<file path="src/rtl/mem_bist_if.sv">
// Memory-side port of the BIST sequencer: write/read strobes, address and data.
// master = sequencer, slave = memory.
interface mem_bist_if #(
    parameter int unsigned ADDR_W = 5
) ();
    logic              mem_write;
    logic              mem_read;
    logic [ADDR_W-1:0] mem_addr;
    logic [7:0]        mem_data_in;
    logic [7:0]        mem_data_out;

    modport master (
        output mem_write,
        output mem_read,
        output mem_addr,
        output mem_data_in,
        input  mem_data_out
    );

    modport slave (
        input  mem_write,
        input  mem_read,
        input  mem_addr,
        input  mem_data_in,
        output mem_data_out
    );
endinterface

</file>
<file path="src/rtl/mem_bist_ctrl.sv">
// Memory BIST sequencer: CLEAR, ADDR and RAND write/verify passes over the whole
// memory, with saturating error count and first-mismatch capture.
module mem_bist_ctrl #(
    parameter int unsigned ADDR_W    = 5,
    parameter logic [7:0]  LFSR_SEED = 8'hA5
) (
    input  logic              clk,
    input  logic              rst,
    input  logic              start,
    mem_bist_if.master        mem,
    output logic              busy,
    output logic              done,
    output logic              pass,
    output logic [7:0]        err_count,
    output logic [ADDR_W-1:0] first_err_addr,
    output logic [1:0]        first_err_phase
);

    localparam logic [ADDR_W-1:0] LastAddr = {ADDR_W{1'b1}};
    localparam logic [7:0]        Seed     = (LFSR_SEED == 8'h00) ? 8'h01 : LFSR_SEED;

    localparam logic [1:0] PhClear = 2'd0;
    localparam logic [1:0] PhAddr  = 2'd1;
    localparam logic [1:0] PhRand  = 2'd2;

    typedef enum logic [2:0] {
        StIdle,
        StWr,
        StRd,
        StChk,
        StDone
    } state_e;

    state_e            state_q, state_d;
    logic [1:0]        phase_q, phase_d;
    logic [ADDR_W-1:0] addr_q, addr_d;
    logic [7:0]        lfsr_q, lfsr_d;
    logic [7:0]        err_count_q, err_count_d;
    logic [ADDR_W-1:0] first_err_addr_q, first_err_addr_d;
    logic [1:0]        first_err_phase_q, first_err_phase_d;

    logic       mem_write_c;
    logic       mem_read_c;
    logic [7:0] mem_data_in_c;
    logic [7:0] expected;
    logic [7:0] lfsr_next;

    assign lfsr_next = {lfsr_q[6:0], lfsr_q[7] ^ lfsr_q[5] ^ lfsr_q[4] ^ lfsr_q[3]};

    always_comb begin
        case (phase_q)
            PhClear: expected = 8'h00;
            PhAddr:  expected = 8'(addr_q);
            default: expected = lfsr_q;
        endcase
    end

    always_comb begin
        state_d           = state_q;
        phase_d           = phase_q;
        addr_d            = addr_q;
        lfsr_d            = lfsr_q;
        err_count_d       = err_count_q;
        first_err_addr_d  = first_err_addr_q;
        first_err_phase_d = first_err_phase_q;
        mem_write_c       = 1'b0;
        mem_read_c        = 1'b0;
        mem_data_in_c     = 8'h00;

        unique case (state_q)
            StIdle, StDone: begin
                if (start) begin
                    state_d           = StWr;
                    phase_d           = PhClear;
                    addr_d            = '0;
                    err_count_d       = 8'h00;
                    first_err_addr_d  = '0;
                    first_err_phase_d = PhClear;
                end
            end
            StWr: begin
                mem_write_c   = 1'b1;
                mem_data_in_c = expected;
                if (phase_q == PhRand) begin
                    lfsr_d = lfsr_next;
                end
                if (addr_q == LastAddr) begin
                    state_d = StRd;
                    addr_d  = '0;
                    // Verify pass replays the RAND sequence from the seed.
                    if (phase_q == PhRand) begin
                        lfsr_d = Seed;
                    end
                end else begin
                    addr_d = addr_q + 1'b1;
                end
            end
            StRd: begin
                mem_read_c = 1'b1;
                state_d    = StChk;
            end
            StChk: begin
                if (mem.mem_data_out != expected) begin
                    if (err_count_q != 8'hFF) begin
                        err_count_d = err_count_q + 8'd1;
                    end
                    // A zero count means no mismatch seen yet in this run.
                    if (err_count_q == 8'h00) begin
                        first_err_addr_d  = addr_q;
                        first_err_phase_d = phase_q;
                    end
                end
                if (phase_q == PhRand) begin
                    lfsr_d = lfsr_next;
                end
                if (addr_q == LastAddr) begin
                    addr_d = '0;
                    if (phase_q == PhRand) begin
                        state_d = StDone;
                    end else begin
                        state_d = StWr;
                        phase_d = phase_q + 2'd1;
                        if (phase_q == PhAddr) begin
                            lfsr_d = Seed;
                        end
                    end
                end else begin
                    addr_d  = addr_q + 1'b1;
                    state_d = StRd;
                end
            end
            default: state_d = StIdle;
        endcase
    end

    always_ff @(posedge clk) begin
        if (rst) begin
            state_q           <= StIdle;
            phase_q           <= PhClear;
            addr_q            <= '0;
            lfsr_q            <= Seed;
            err_count_q       <= 8'h00;
            first_err_addr_q  <= '0;
            first_err_phase_q <= PhClear;
        end else begin
            state_q           <= state_d;
            phase_q           <= phase_d;
            addr_q            <= addr_d;
            lfsr_q            <= lfsr_d;
            err_count_q       <= err_count_d;
            first_err_addr_q  <= first_err_addr_d;
            first_err_phase_q <= first_err_phase_d;
        end
    end

    assign mem.mem_write   = mem_write_c;
    assign mem.mem_read    = mem_read_c;
    assign mem.mem_addr    = addr_q;
    assign mem.mem_data_in = mem_data_in_c;

    assign busy            = (state_q == StWr) || (state_q == StRd) || (state_q == StChk);
    assign done            = (state_q == StDone);
    assign pass            = done && (err_count_q == 8'h00);
    assign err_count       = err_count_q;
    assign first_err_addr  = first_err_addr_q;
    assign first_err_phase = first_err_phase_q;

endmodule

</file>
<file path="src/flat_wrapper.sv">
// flat-port wrapper written by rule: the top's interface ports become plain ports
module mem_bist_ctrl_flat 
#(
    parameter int unsigned ADDR_W    = 5,
    parameter logic [7:0]  LFSR_SEED = 8'hA5
)
  (clk, rst, start, busy, done, pass, err_count, first_err_addr, first_err_phase, mem_mem_write, mem_mem_read, mem_mem_addr, mem_mem_data_in, mem_mem_data_out);
  mem_bist_if #(.ADDR_W(ADDR_W)) mem_i ();
  input  logic clk;
  input  logic rst;
  input  logic start;
  output logic busy;
  output logic done;
  output logic pass;
  output logic [7:0] err_count;
  output logic [ADDR_W-1:0] first_err_addr;
  output logic [1:0] first_err_phase;
  output wire logic [$bits(mem_i.mem_write)-1:0] mem_mem_write;
  output wire logic [$bits(mem_i.mem_read)-1:0] mem_mem_read;
  output wire logic [$bits(mem_i.mem_addr)-1:0] mem_mem_addr;
  output wire logic [$bits(mem_i.mem_data_in)-1:0] mem_mem_data_in;
  input wire logic [$bits(mem_i.mem_data_out)-1:0] mem_mem_data_out;
  assign mem_mem_write = mem_i.mem_write;
  assign mem_mem_read = mem_i.mem_read;
  assign mem_mem_addr = mem_i.mem_addr;
  assign mem_mem_data_in = mem_i.mem_data_in;
  assign mem_i.mem_data_out = mem_mem_data_out;
  mem_bist_ctrl #(.ADDR_W(ADDR_W), .LFSR_SEED(LFSR_SEED)) u_core (.clk(clk), .rst(rst), .start(start), .mem(mem_i), .busy(busy), .done(done), .pass(pass), .err_count(err_count), .first_err_addr(first_err_addr), .first_err_phase(first_err_phase));
endmodule
</file>
<file path="config.mk">
export PLATFORM = asap7
export DESIGN_NAME = mem_bist_ctrl_flat
export DESIGN_NICKNAME = d
export VERILOG_FILES = /design/src/rtl/mem_bist_if.sv /design/src/rtl/mem_bist_ctrl.sv /design/src/flat_wrapper.sv
export SDC_FILE = /design/constraint.sdc
export NUM_CORES = 1
export LEC_CHECK = 0
export ABC_AREA = 0
export ABC_CLOCK_PERIOD_IN_PS = 210
export BUFFER_PORTS_ARGS = -buffer_cell BUFx4_ASAP7_75t_R
export CORE_MARGIN = 1
export CORE_UTILIZATION = 52
export CORNER = BC
export DETAILED_ROUTE_END_ITERATION = 7
export PLACE_DENSITY = 0.79
export RECOVER_POWER = 25
export SETUP_SLACK_MARGIN = 2.0
export SYNTH_ARGS = -nofsm -noshare
export SYNTH_HDL_FRONTEND = slang
export SYNTH_SLANG_ARGS = --single-unit
</file>
<file path="constraint.sdc">
# times in ps, capacitances in fF
create_clock -name clk -period 210 [get_ports clk]
set_clock_uncertainty 10 [all_clocks]
set_input_delay 21 -clock clk [delete_from_list [all_inputs] [get_ports clk]]
set_output_delay 21 -clock clk [all_outputs]
set_load 10 [all_outputs]
</file>
---- Word-level counts from Yosys, hierarchy flattened ----
Index checks and enable logic that the tools add are counted.
cells by class
  add/sub/neg operators ................... 3
  equality and inequality tests ........... 16
  muxes and demuxes ....................... 33
  bitwise operators ....................... 3
  reduce and logical (&&, ||, !) cells .... 16
operators with widths
  cell                   count
  $mux W8                10
  $pmux W8 S2            3
  $mux W5                4
  $pmux W5 S2            2
  $mux W3                4
  $pmux W3 S4            1
  $reduce_and A4 Y1      3
  $mux W2                5
  $ne A2 B1 Y1 const B   5
  $add A8 B1 Y8 const B  1
  $logic_not A8 Y1       1
  $ne A8 B8 Y1           1
  $ne A8 B8 Y1 const B   1
  $pmux W2 S2            2
  $eq A3 B2 Y1 const B   2
  $reduce_bool A2 Y1     3
  $add A5 B1 Y5 const B  1
  $eq A5 B5 Y1 const B   1
  $ne A2 B2 Y1 const B   2
  $reduce_and A2 Y1      2
  $reduce_or A2 Y1       2
  $eq A3 B1 Y1 const B   1
  $eq A3 B3 Y1 const B   1
  $logic_not A3 Y1       1
  other kinds (8)        12
word-level totals
  flip-flop bits (word level) ............. 33
  input bits .............................. 11
  word-level logic and storage cells ...... 78

---- Logic depth before layout (Yosys ltp) ----
Gate-level depths: netlist of the first run.
  word-level depth ........................ 8
  depth in mapped cells ................... 9
  mapped depth without buffers ............ 6

---- Worst setup path after synthesis of the first run ----
Ideal clock, no wire load.
  path kind ............................... reg-to-reg
  from .................................... reg u_core.phase_q[1]
  to ...................................... reg u_core.err_count_q[0], in the netlist u_core.err_count[0]
  library setup time ...................... 15.1 ps
  arrival ................................. 198.5 ps
  setup slack ............................. -13.5 ps
  stages on the path, launching flop included .. 9
  path buffers ............................ 3
  clock period less this slack ............ 223.5 ps
  cell sequence ........................... DFFHQNx1 > BUFx12f > BUFx4f > AO211x2 > AO211x2 > OA31x2 > BUFx6f > AND4x1 > OA21x2
on the way
  word-level cells in the longest chain between the ends .. 5
  elaborated cells on any way between the ends .. 6
ends and longest elaborated chain
  element                                                  RTL line              source
  from (decl)                                              mem_bist_ctrl.sv:35   logic [1:0] phase_q, phase_d;
  from (signal assigned)                                   mem_bist_ctrl.sv:139  phase_q <= PhClear;
  from (signal assigned)                                   mem_bist_ctrl.sv:147  phase_q <= phase_d;
  $eq A2 B1 Y1 / $logic_not A2 Y1 (equally long branches)  mem_bist_ctrl.sv:51   case (phase_q)
  $pmux W8 S2 (*)                                          mem_bist_ctrl.sv:51
  $ne A8 B8 Y1 (*)                                         mem_bist_ctrl.sv:103  if (mem.mem_data_out != expected) begin
  $ne A2 B1 Y1 (no source line) (*)                        n/a
  $reduce_and A4 Y1 (no source line) (*)                   n/a
  to (signal assigned)                                     mem_bist_ctrl.sv:150  err_count_q <= err_count_d;
  to (decl)                                                mem_bist_ctrl.sv:38   logic [7:0] err_count_q, err_count_d;
Every way passes the cells marked *; elsewhere a longest branch is shown, timed or not.
A chain may end at the register's enable or synchronous reset.

---- Worst setup path after layout of the first run ----
  from .................................... reg u_core.phase_q[1]
  to ...................................... reg u_core.err_count_q[2], in the netlist u_core.err_count[2]
Same word-level chain as after synthesis.

==> results of run 1 <==
where the power goes:
group          leakage [nW]  switching [mW]  total, mW  internal [mW]
combinational          33.1          0.0429     0.0800         0.0371
sequential             5.35        0.000987      0.238          0.237
clock                 0.413          0.0961      0.138         0.0424
total                  38.8           0.140      0.456          0.316
flip-flops by register name, summed over array words and instances (netlist names):
name	cells
u_core.state_q	3
u_core.mem.mem_addr	5
u_core.first_err_addr	5
u_core.lfsr_q	8
u_core.err_count	8
u_core.first_err_phase	2
u_core.phase_q	2
cell type report:
type / count / area, um^2
clock buffers: 5 / 0.365
fillers: 299 / 14.6
inverters: 34 / 1.56
flip-flops and latches: 33 / 9.65
clock inverters: 3 / 0.262
well taps: 58 / 1.69
repair buffers: 116 / 12.1
multi-input cells: 198 / 22.4
synthesized netlist by cell type, types with 7 or more instances:
cell,number,area share (%)
INVx1,34,4.4
DFFHQNx1,33,28
OA21x2,13,3.9
NAND2x1,26,6.7
BUFx2,10,2.2
NOR2x1,22,5.7
AOI21x1,12,4.1
AOI22x1,7,3.0
AND3x1,15,3.9
AO21x1,16,4.1
AND2x2,18,4.7
OR3x1,18,4.7
worst max-delay path, cell delays in order (launching register included):
cell and delay (ps):
DFFHQNx1 44, BUFx10 24, NOR2x1 18, AO211x2 23, AO22x1 19, OA31x2 29
BUFx3 17, AND4x1 21, AO221x1 15
path summary, 6_finish.rpt:
kind,start,to,slack [ps],depth (start not counted)
worst max register to register,u_core.phase_q[1]$_SDFFE_PP0P_,u_core.err_count[2]$_SDFFE_PP0P_,-24,8
worst max-delay path,u_core.phase_q[1]$_SDFFE_PP0P_,u_core.err_count[2]$_SDFFE_PP0P_,-24,8
worst min register to register,u_core.first_err_phase[0]$_SDFFE_PP0P_,u_core.first_err_phase[0]$_SDFFE_PP0P_,36,3
worst min-delay path,rst,u_core.first_err_addr[4]$_SDFFE_PP0P_,2,3
cell families (layout without fill, tap and decap cells):
logic type / count (synthesis) / count (layout) / share of synthesized area, %
AOI/OAI and AO/OA: 75 / 76 / 27.9
buffers and inverters: 53 / 158 / 9.65
DFF: 33 / 33 / 28.4
xor gates and xnor gates: 4 / 4 / 1.90
and+or+nand+nor: 118 / 118 / 32.1
layer usage:
layer	track usage, %	wire [um]
M2	21.7	293
M3	21.6	422
M4	2.39	73
M5	2.16	20
M6	0	0
M7	0	0
metrics by stage:
stage	area (um^2)	power (mW)
floorplan	34.2	0.295
finish	48.0	0.456
detailed placement	43.3	0.316
CTS	47.2	0.455
global placement	43.3	0.315
global route	48.0	0.466
timing repair:
action,in CTS,in global routing
gates cloned,3,0
hold buffers,2,0
setup buffers,11,3
pin swaps,25,5
hold endpoints to repair,12,0
setup endpoints to repair,32,34
resized for setup,49,16
==> impl_metrics.csv, run 1 <==
group,metric,value,unit
status,status,"finished with violations",
status,violations,"negative setup slack",
placed_design,place_ws,-31.3,ps
clocking,htreeDepth,2,
sta,fin_crit_sh,112,%
sta,relSlewSlack,80.2,%
cells_and_area,post-route-util,76.7,%
sta,hold_slack,2.31,ps
cells_and_area,layout_common_cells,"56 x BUFx3, 31 x INVx1, 31 x DFFHQNx1, 25 x BUFx4, 24 x BUFx6f",
logic_synthesis,async_flop_share,0,%
worst_setup_path,crit_type,"flop to flop",
logic_synthesis,yosysUniqueCellTypes,34,
logic_synthesis,synth_ff_type,"DFFHQNx1",
global_route,grt_use_total,9.96,%
clocking,clk_latency,40,ps
detailed_routing,finalWirelength,808,um
logic_synthesis,synth.yosys.warnings,1,
detailed_routing,routedWlPerCell,1.81,um
sta,rsz0062_at_grt,"true",
floorplan,row_count,29,
worst_setup_path,arrival,257,ps
detailed_routing,drt_iter0_markers,51,
sta,hold_viol_final,0,
sta,max_freq,4.27,GHz
logic_synthesis,ys_seq_elements,33,
cells_and_area,layout.nets,399,
placed_design,globalplace.congestion,0.520,
worst_setup_path,start_kind,"flop",
global_route,grt_pass1_vias,2920,
placed_design,hpwlAfterDp,574,um
sta,finalSetupViolations,31,
floorplan,core,62.6,um^2
global_route,grt_pass1_wl,1300,um
floorplan,initial_core_util,54.1,%
floorplan,die_h,10.1,um
clocking,clk_pin_slew,28,ps
detailed_routing,via_count,3025,
worst_setup_path,crit_required,232,ps
placed_design,portBuffers,43,
cells_and_area,drive_above_1_share,49.6,%
logic_synthesis,syn-num-nets,294,
sta,layout_setup_ws,-24.4,ps
clocking,cts_root_buf,"BUFx2",
sta,tns,-370,ps
sta,period_minus_slack,234,ps
worst_setup_path,path_max_fanout,13,
floorplan,dieWidth,10.1,um
floorplan,die-area,101,um^2
clocking,cts_made_buffers,5,
pwr,max-vdd-ir-drop,3.39,mV
pwr,p_leak,38.8,nW
sta,drv_slew,0,
cells_and_area,fin_cells,447,
detailed_routing,vias_per_cell,6.77,
global_route,grt_max_degree,16,
hold_path,worstHoldPathType,"input port to flop",
logic_synthesis,synth_area_per_cell,0.120,um^2
floorplan,io_pins,44,
run,max-cap-violations,0,
logic_synthesis,syn_area,33.8,um^2
sta,worstMarginPinSlew,63.2,ps
pwr,powerDensity,9500,nW/um^2
clocking,cts_tree,"built",
clocking,cts_buffer_depth,2,
detailed_routing,route.detailed.drc,0,
global_route,gr-total-overflow,0,
clocking,clock-sinks,33,
logic_synthesis,netlist_instances,283,
cells_and_area,area_growth,41.9,%
cells_and_area,layout_commonest_cell,"BUFx3",
worst_setup_path,critPathCaptureType,"flop",
cells_and_area,n_antenna_cell,0,
placed_design,dpl.cell_count,420,
logic_synthesis,synth-seq-area-share,28.4,%
detailed_routing,drt_pass1_iterations,3,
detailed_routing,antenna_left,0,
(Power assumes the default switching activity.)
==> run 2, diff against run 1 <==
--- a/config.mk
+++ b/config.mk
@@ -12,7 +12,8 @@
 export CORE_UTILIZATION = 52
 export CORNER = BC
 export DETAILED_ROUTE_END_ITERATION = 7
-export PLACE_DENSITY = 0.79
+export HOLD_SLACK_MARGIN = 12.0
+export PLACE_DENSITY_LB_ADDON = 0.2
 export RECOVER_POWER = 25
 export SETUP_SLACK_MARGIN = 2.0
 export SYNTH_ARGS = -nofsm -noshare
==> run 2 against run 1 <==
  * The flow still finishes with violations (negative setup slack)
  * Total power is 24% higher
  * Worst hold slack gained 16 ps
  * Final cell count rose by 0.22%
  * Count of clock-buffer cells in the layout is 3 higher
  * Non-clock buffer count up 1
  * Critical path depth unchanged
  * Flip-flop and latch count stayed put
  * Critical path type unchanged
==> impl_metrics.csv, run 2 (synthesized netlist as in run 1, its figures left out) <==
group,metric,value,unit
floorplan,initial_core_util,54.1,%
pwr,max-vdd-ir-drop,5.51,mV
global_route,grt_pass1_wl,1170,um
hold_path,worstHoldPathType,"input port to flop",
clocking,cts_made_buffers,5,
cells_and_area,layout_common_cells,"60 x BUFx3, 31 x INVx1, 30 x DFFHQNx1, 29 x BUFx4, 23 x NAND2x1",
clocking,cts_root_buf,"BUFx2",
floorplan,dieWidth,10.1,um
sta,finalSetupViolations,27,
status,status,"finished with violations",
pwr,powerDensity,12000,nW/um^2
global_route,grt_use_total,8.88,%
cells_and_area,post-route-util,75.4,%
detailed_routing,vias_per_cell,6.58,
pwr,p_leak,36.6,nW
sta,period_minus_slack,230,ps
worst_setup_path,crit_type,"flop to flop",
placed_design,hpwlAfterDp,547,um
cells_and_area,layout.nets,400,
status,violations,"negative setup slack",
detailed_routing,drt_iter0_markers,35,
run,max-cap-violations,0,
sta,hold_viol_final,0,
sta,worstMarginPinSlew,70.3,ps
worst_setup_path,crit_required,231,ps
cells_and_area,n_antenna_cell,0,
placed_design,portBuffers,43,
sta,max_freq,4.35,GHz
worst_setup_path,start_kind,"flop",
floorplan,row_count,29,
cells_and_area,layout_commonest_cell,"BUFx3",
floorplan,core,62.6,um^2
sta,layout_setup_ws,-19.9,ps
clocking,clk_latency,39,ps
sta,drv_slew,0,
detailed_routing,drt_pass1_iterations,3,
worst_setup_path,critPathCaptureType,"flop",
detailed_routing,via_count,2947,
global_route,grt_max_degree,16,
placed_design,globalplace.congestion,0.552,
floorplan,die_h,10.1,um
cells_and_area,num-fill-cells,332,
detailed_routing,route.detailed.drc,0,
clocking,cts_buffer_depth,2,
worst_setup_path,arrival,251,ps
floorplan,die-area,101,um^2
clocking,cts_tree,"built",
clocking,clock-sinks,33,
floorplan,io_pins,44,
cells_and_area,area_growth,39.5,%
global_route,grt_pass1_vias,2720,
sta,fin_crit_sh,109,%
pwr,power,566,uW
detailed_routing,finalWirelength,738,um
cells_and_area,drive_above_1_share,48.7,%
worst_setup_path,path_max_fanout,8,
clocking,clk_pin_slew,25,ps
clocking,htreeDepth,2,
detailed_routing,routedWlPerCell,1.65,um
global_route,gr-total-overflow,0,
sta,relSlewSlack,78.0,%
sta,rsz0062_at_grt,"true",
detailed_routing,antenna_left,0,
-- run 2: cell count changes in the layout (fill, tap and decap cells not counted), sizes merged --
cell	before	now
INV	37	34
BUF	121	125
-- run 2: critical path: stages, from the launching register on --
cell	delay [ps]
DFFHQNx2	52
BUFx6f	19
NOR3x1	10
OR5x1	37
AO211x2	19
OA31x2	25
BUFx4f	20
NAND2x1	8
AO32x1	18
-- run 2: metal layers --
layer | routed length, um | vias up | global-route usage (%) | part of all wire, %
M7 | 0 | - | 0 | 0
M6 | 0 | 0 | 0 | 0
M5 | 29 | 0 | 2.70 | 3.9
M4 | 67 | 33 | 2.43 | 9.1
M3 | 369 | 159 | 18.5 | 50
M2 | 271 | 1562 | 19.3 | 37
M1 | - | 1193 | - | -
-- run 2: worst paths after layout --
path / slack, ps / endpoint / cells past startpoint / from
worst max-delay path: -20 / u_core.err_count[5]$_SDFFE_PP0P_ / 8 / u_core.phase_q[1]$_SDFFE_PP0P_
worst max register to register: -20 / u_core.err_count[5]$_SDFFE_PP0P_ / 8 / u_core.phase_q[1]$_SDFFE_PP0P_
worst min-delay path: 19 / u_core.state_q[2]$_SDFFE_PP0P_ / 5 / start
worst min register to register: 36 / u_core.first_err_addr[0]$_SDFFE_PP0P_ / 3 / u_core.first_err_addr[0]$_SDFFE_PP0P_
-- run 2: cell type report --
cell class | instances | area [um^2] | share of cell area, %
Sequential cell | 33 | 9.67 | 20.5
Tap cell | 58 | 1.69 | 3.58
Multi-Input combinational cell | 198 | 21.7 | 45.9
Clock buffer | 8 | 1.27 | 2.69
Inverter | 34 | 1.55 | 3.27
Timing Repair Buffer | 117 | 11.4 | 24.1
-- run 2: timing repair --
item	4_1_cts	5_1_grt
pin swaps	3	12
setup buffers	5	6
gates cloned	1	2
gates resized for setup	23	17
setup endpoints to repair	26	32
hold endpoints to repair	13	0
hold buffers	5	0
-- run 2: power by group --
part	switching, mW	internal [mW]	leakage (nW)
clock network	0.0890	0.159	1.13
logic	0.0419	0.0380	30.1
registers	0.00115	0.236	5.40
-- run 2: metrics by stage --
stage          instances  worst slack [ps]  hold WS [ps]  area (um^2)  TNS [ps]
6_report             448             -19.9          18.5         47.2      -330
5_1_grt              448             -23.8          17.6         47.2      -445
3_5_place_dp         421             -25.0          35.6         43.2      -251
4_1_cts              440             -19.7          16.8         46.3      -225
3_3_place_gp         421             -21.1          35.3         43.2      -202
2_1_floorplan        283             -8.78          18.4         34.2     -46.0
==> run 3, diff against run 2 <==
--- a/config.mk
+++ b/config.mk
@@ -9,9 +9,11 @@
 export ABC_CLOCK_PERIOD_IN_PS = 210
 export BUFFER_PORTS_ARGS = -buffer_cell BUFx4_ASAP7_75t_R
 export CORE_MARGIN = 1
-export CORE_UTILIZATION = 52
+export CORE_UTILIZATION = 25
 export CORNER = BC
+export CTS_BUF_LIST = BUFx2_ASAP7_75t_R BUFx4_ASAP7_75t_R BUFx8_ASAP7_75t_R
 export DETAILED_ROUTE_END_ITERATION = 7
+export GPL_TIMING_DRIVEN = 0
 export HOLD_SLACK_MARGIN = 12.0
 export PLACE_DENSITY_LB_ADDON = 0.2
 export RECOVER_POWER = 25
==> run 3 against run 2 <==
  * The run still ends with negative setup slack unresolved
  * Die area grew 83%
  * Via count decreased by 7.2%
  * Total power down 17%
  * Final cell count shrank 1.8%
  * First-iteration DRC count is 8.6% higher
  * Largest cell class unchanged
  * Highest routed layer unchanged
==> impl_metrics.csv, run 3 (synthesized netlist as in run 1, its figures left out) <==
group,metric,value,unit
clocking,clk_latency,42,ps
worst_setup_path,critPathCaptureType,"flop",
run,max-cap-violations,0,
detailed_routing,drt_iter0_markers,38,
detailed_routing,routedWlPerCell,1.85,um
sta,relSlewSlack,85.1,%
sta,hold_slack,17.2,ps
worst_setup_path,path_common_cell,"AO211x2",
pwr,comb_power_share,16.6,%
sta,finalSetupViolations,24,
pwr,p_switching,128,uW
floorplan,row_count,42,
global_route,grt_pass1_wl,1270,um
worst_setup_path,crit_required,235,ps
detailed_routing,via_count,2735,
floorplan,core,131,um^2
pwr,power,468,uW
detailed_routing,antenna_left,0,
cells_and_area,area_growth,32.5,%
sta,period_minus_slack,227,ps
status,status,"finished with violations",
cells_and_area,drive_above_1_share,44.7,%
global_route,grt_max_degree,11,
worst_setup_path,crit_buf_inv,3,
cells_and_area,num-fill-cells,668,
placed_design,place_ws,-21.0,ps
pwr,clkPwrFrac,32.2,%
floorplan,initial_core_util,25.8,%
cells_and_area,layout.nets,366,
pwr,max-vdd-ir-drop,2.87,mV
sta,max_freq,4.41,GHz
pwr,powerDensity,10400,nW/um^2
detailed_routing,drt_pass1_iterations,3,
hold_path,worstHoldPathType,"input port to flop",
clocking,cts_made_buffers,5,
floorplan,dieWidth,13.6,um
worst_setup_path,arrival,252,ps
pwr,p_leak,32.2,nW
worst_setup_path,cp_top_family,"compound AO/OA/AOI/OAI gates",
pwr,p_seq_share,51.2,%
clocking,cts_root_buf,"BUFx4",
floorplan,die-area,186,um^2
sta,worstMarginPinSlew,47.7,ps
clocking,clock-sinks,33,
worst_setup_path,cp_slowest_cell,"DFFHQNx1",
placed_design,portBuffers,42,
pwr,swShare,27.3,%
worst_setup_path,path_max_fanout,8,
detailed_routing,finalWirelength,813,um
global_route,grt_pass1_vias,2582,
placed_design,globalplace.congestion,0.541,
clocking,htreeDepth,2,
worst_setup_path,path_cells,"BUFx12, BUFx12f, AO211x2, AO211x2, OA31x2, BUFx3, AND4x1, OA21x2",
placed_design,hpwlAfterDp,602,um
sta,layout_setup_ws,-16.7,ps
clocking,clk_pin_slew,17,ps
floorplan,io_pins,44,
cells_and_area,layout_commonest_cell,"BUFx4",
detailed_routing,vias_per_cell,6.22,
clocking,cts_tree,"built",
cells_and_area,layout_common_cells,"34 x BUFx4, 32 x INVx1, 29 x DFFHQNx1, 22 x NAND2x1, 20 x BUFx2",
sta,rsz0062_at_grt,"true",
worst_setup_path,crit_type,"flop to flop",
sta,drv_slew,0,
floorplan,die_h,13.6,um
pwr,p_int,340,uW
sta,fin_crit_sh,108,%
global_route,gr-total-overflow,0,
worst_setup_path,start_kind,"flop",
global_route,grt_use_total,5.45,%
worst_setup_path,max_stage_delay,47,ps
clocking,cts_buffer_depth,2,
sta,hold_viol_final,0,
cells_and_area,n_antenna_cell,0,
sta,tns,-216,ps
status,violations,"negative setup slack",
detailed_routing,route.detailed.drc,0,
## run 3: power groups by stage
| stage | registers (mW) | clock network (mW) | logic (mW) |
|---|---|---|---|
| 2_1_floorplan | 0.247 | 0 | 0.0479 |
| 3_3_place_gp | 0.248 | 0 | 0.0653 |
| 3_5_place_dp | 0.248 | 0 | 0.0651 |
| 4_1_cts | 0.239 | 0.156 | 0.0726 |
| 5_1_grt | 0.239 | 0.165 | 0.0809 |
| 6_report | 0.239 | 0.151 | 0.0777 |
## run 3: stage by stage
step | util (%) | cells | instance area, um^2
final | 34.2 | 440 | 44.8
after global routing | 34.2 | 440 | 44.8
after CTS | 33.3 | 432 | 43.6
after detailed placement | 31.3 | 409 | 41.0
after global placement | 31.3 | 409 | 41.0
after floorplan | - | 283 | 34.2
## run 3: final cells by class
| class | count | area, um^2 | area share [%] |
|---|---|---|---|
| Buffer | 18 | 2.20 | 4.91 |
| Clock buffer | 6 | 0.583 | 1.30 |
| Clock inverter | 2 | 0.117 | 0.260 |
| Inverter | 34 | 1.55 | 3.45 |
| Multi-Input combinational cell | 197 | 21.7 | 48.4 |
| Sequential cell | 33 | 9.68 | 21.6 |
| Tap cell | 84 | 2.45 | 5.46 |
| Timing Repair Buffer | 66 | 6.58 | 14.7 |
## run 3: path summary, 6_finish.rpt
| kind | startpoint | end | slack (ps) | cells past startpoint |
|---|---|---|---|---|
| max | u_core.phase_q[1]$_SDFFE_PP0P_ | u_core.err_count[0]$_SDFFE_PP0P_ | -17 | 8 |
| min | start | u_core.state_q[2]$_SDFFE_PP0P_ | 17 | 5 |
| max reg2reg | u_core.phase_q[1]$_SDFFE_PP0P_ | u_core.err_count[0]$_SDFFE_PP0P_ | -17 | 8 |
| min reg2reg | u_core.first_err_addr[4]$_SDFFE_PP0P_ | u_core.first_err_addr[4]$_SDFFE_PP0P_ | 38 | 3 |
## run 3: worst min-delay path, delay by kind of cell
kind | cells | cell delay [ps]
compound gates | 1 | 7
simple gates | 1 | 12
buf+inv | 3 | 39
## run 3: what timing repair did
action / CTS / global route
hold endpoints to repair: 14 / 0
pin swaps: 4 / 6
cloned: 0 / 3
hold buffers: 6 / 0
setup buffers: 9 / 6
setup endpoints to repair: 31 / 32
gates resized for setup: 22 / 22
## run 3: routing by layer
layer	vias up	routed length [um]	global-route usage (%)
M1	1122	-	-
M2	1477	343	12.6
M3	103	396	10.7
M4	33	39	1.31
M5	0	34	1.97
M6	0	0	0
M7	-	0	0
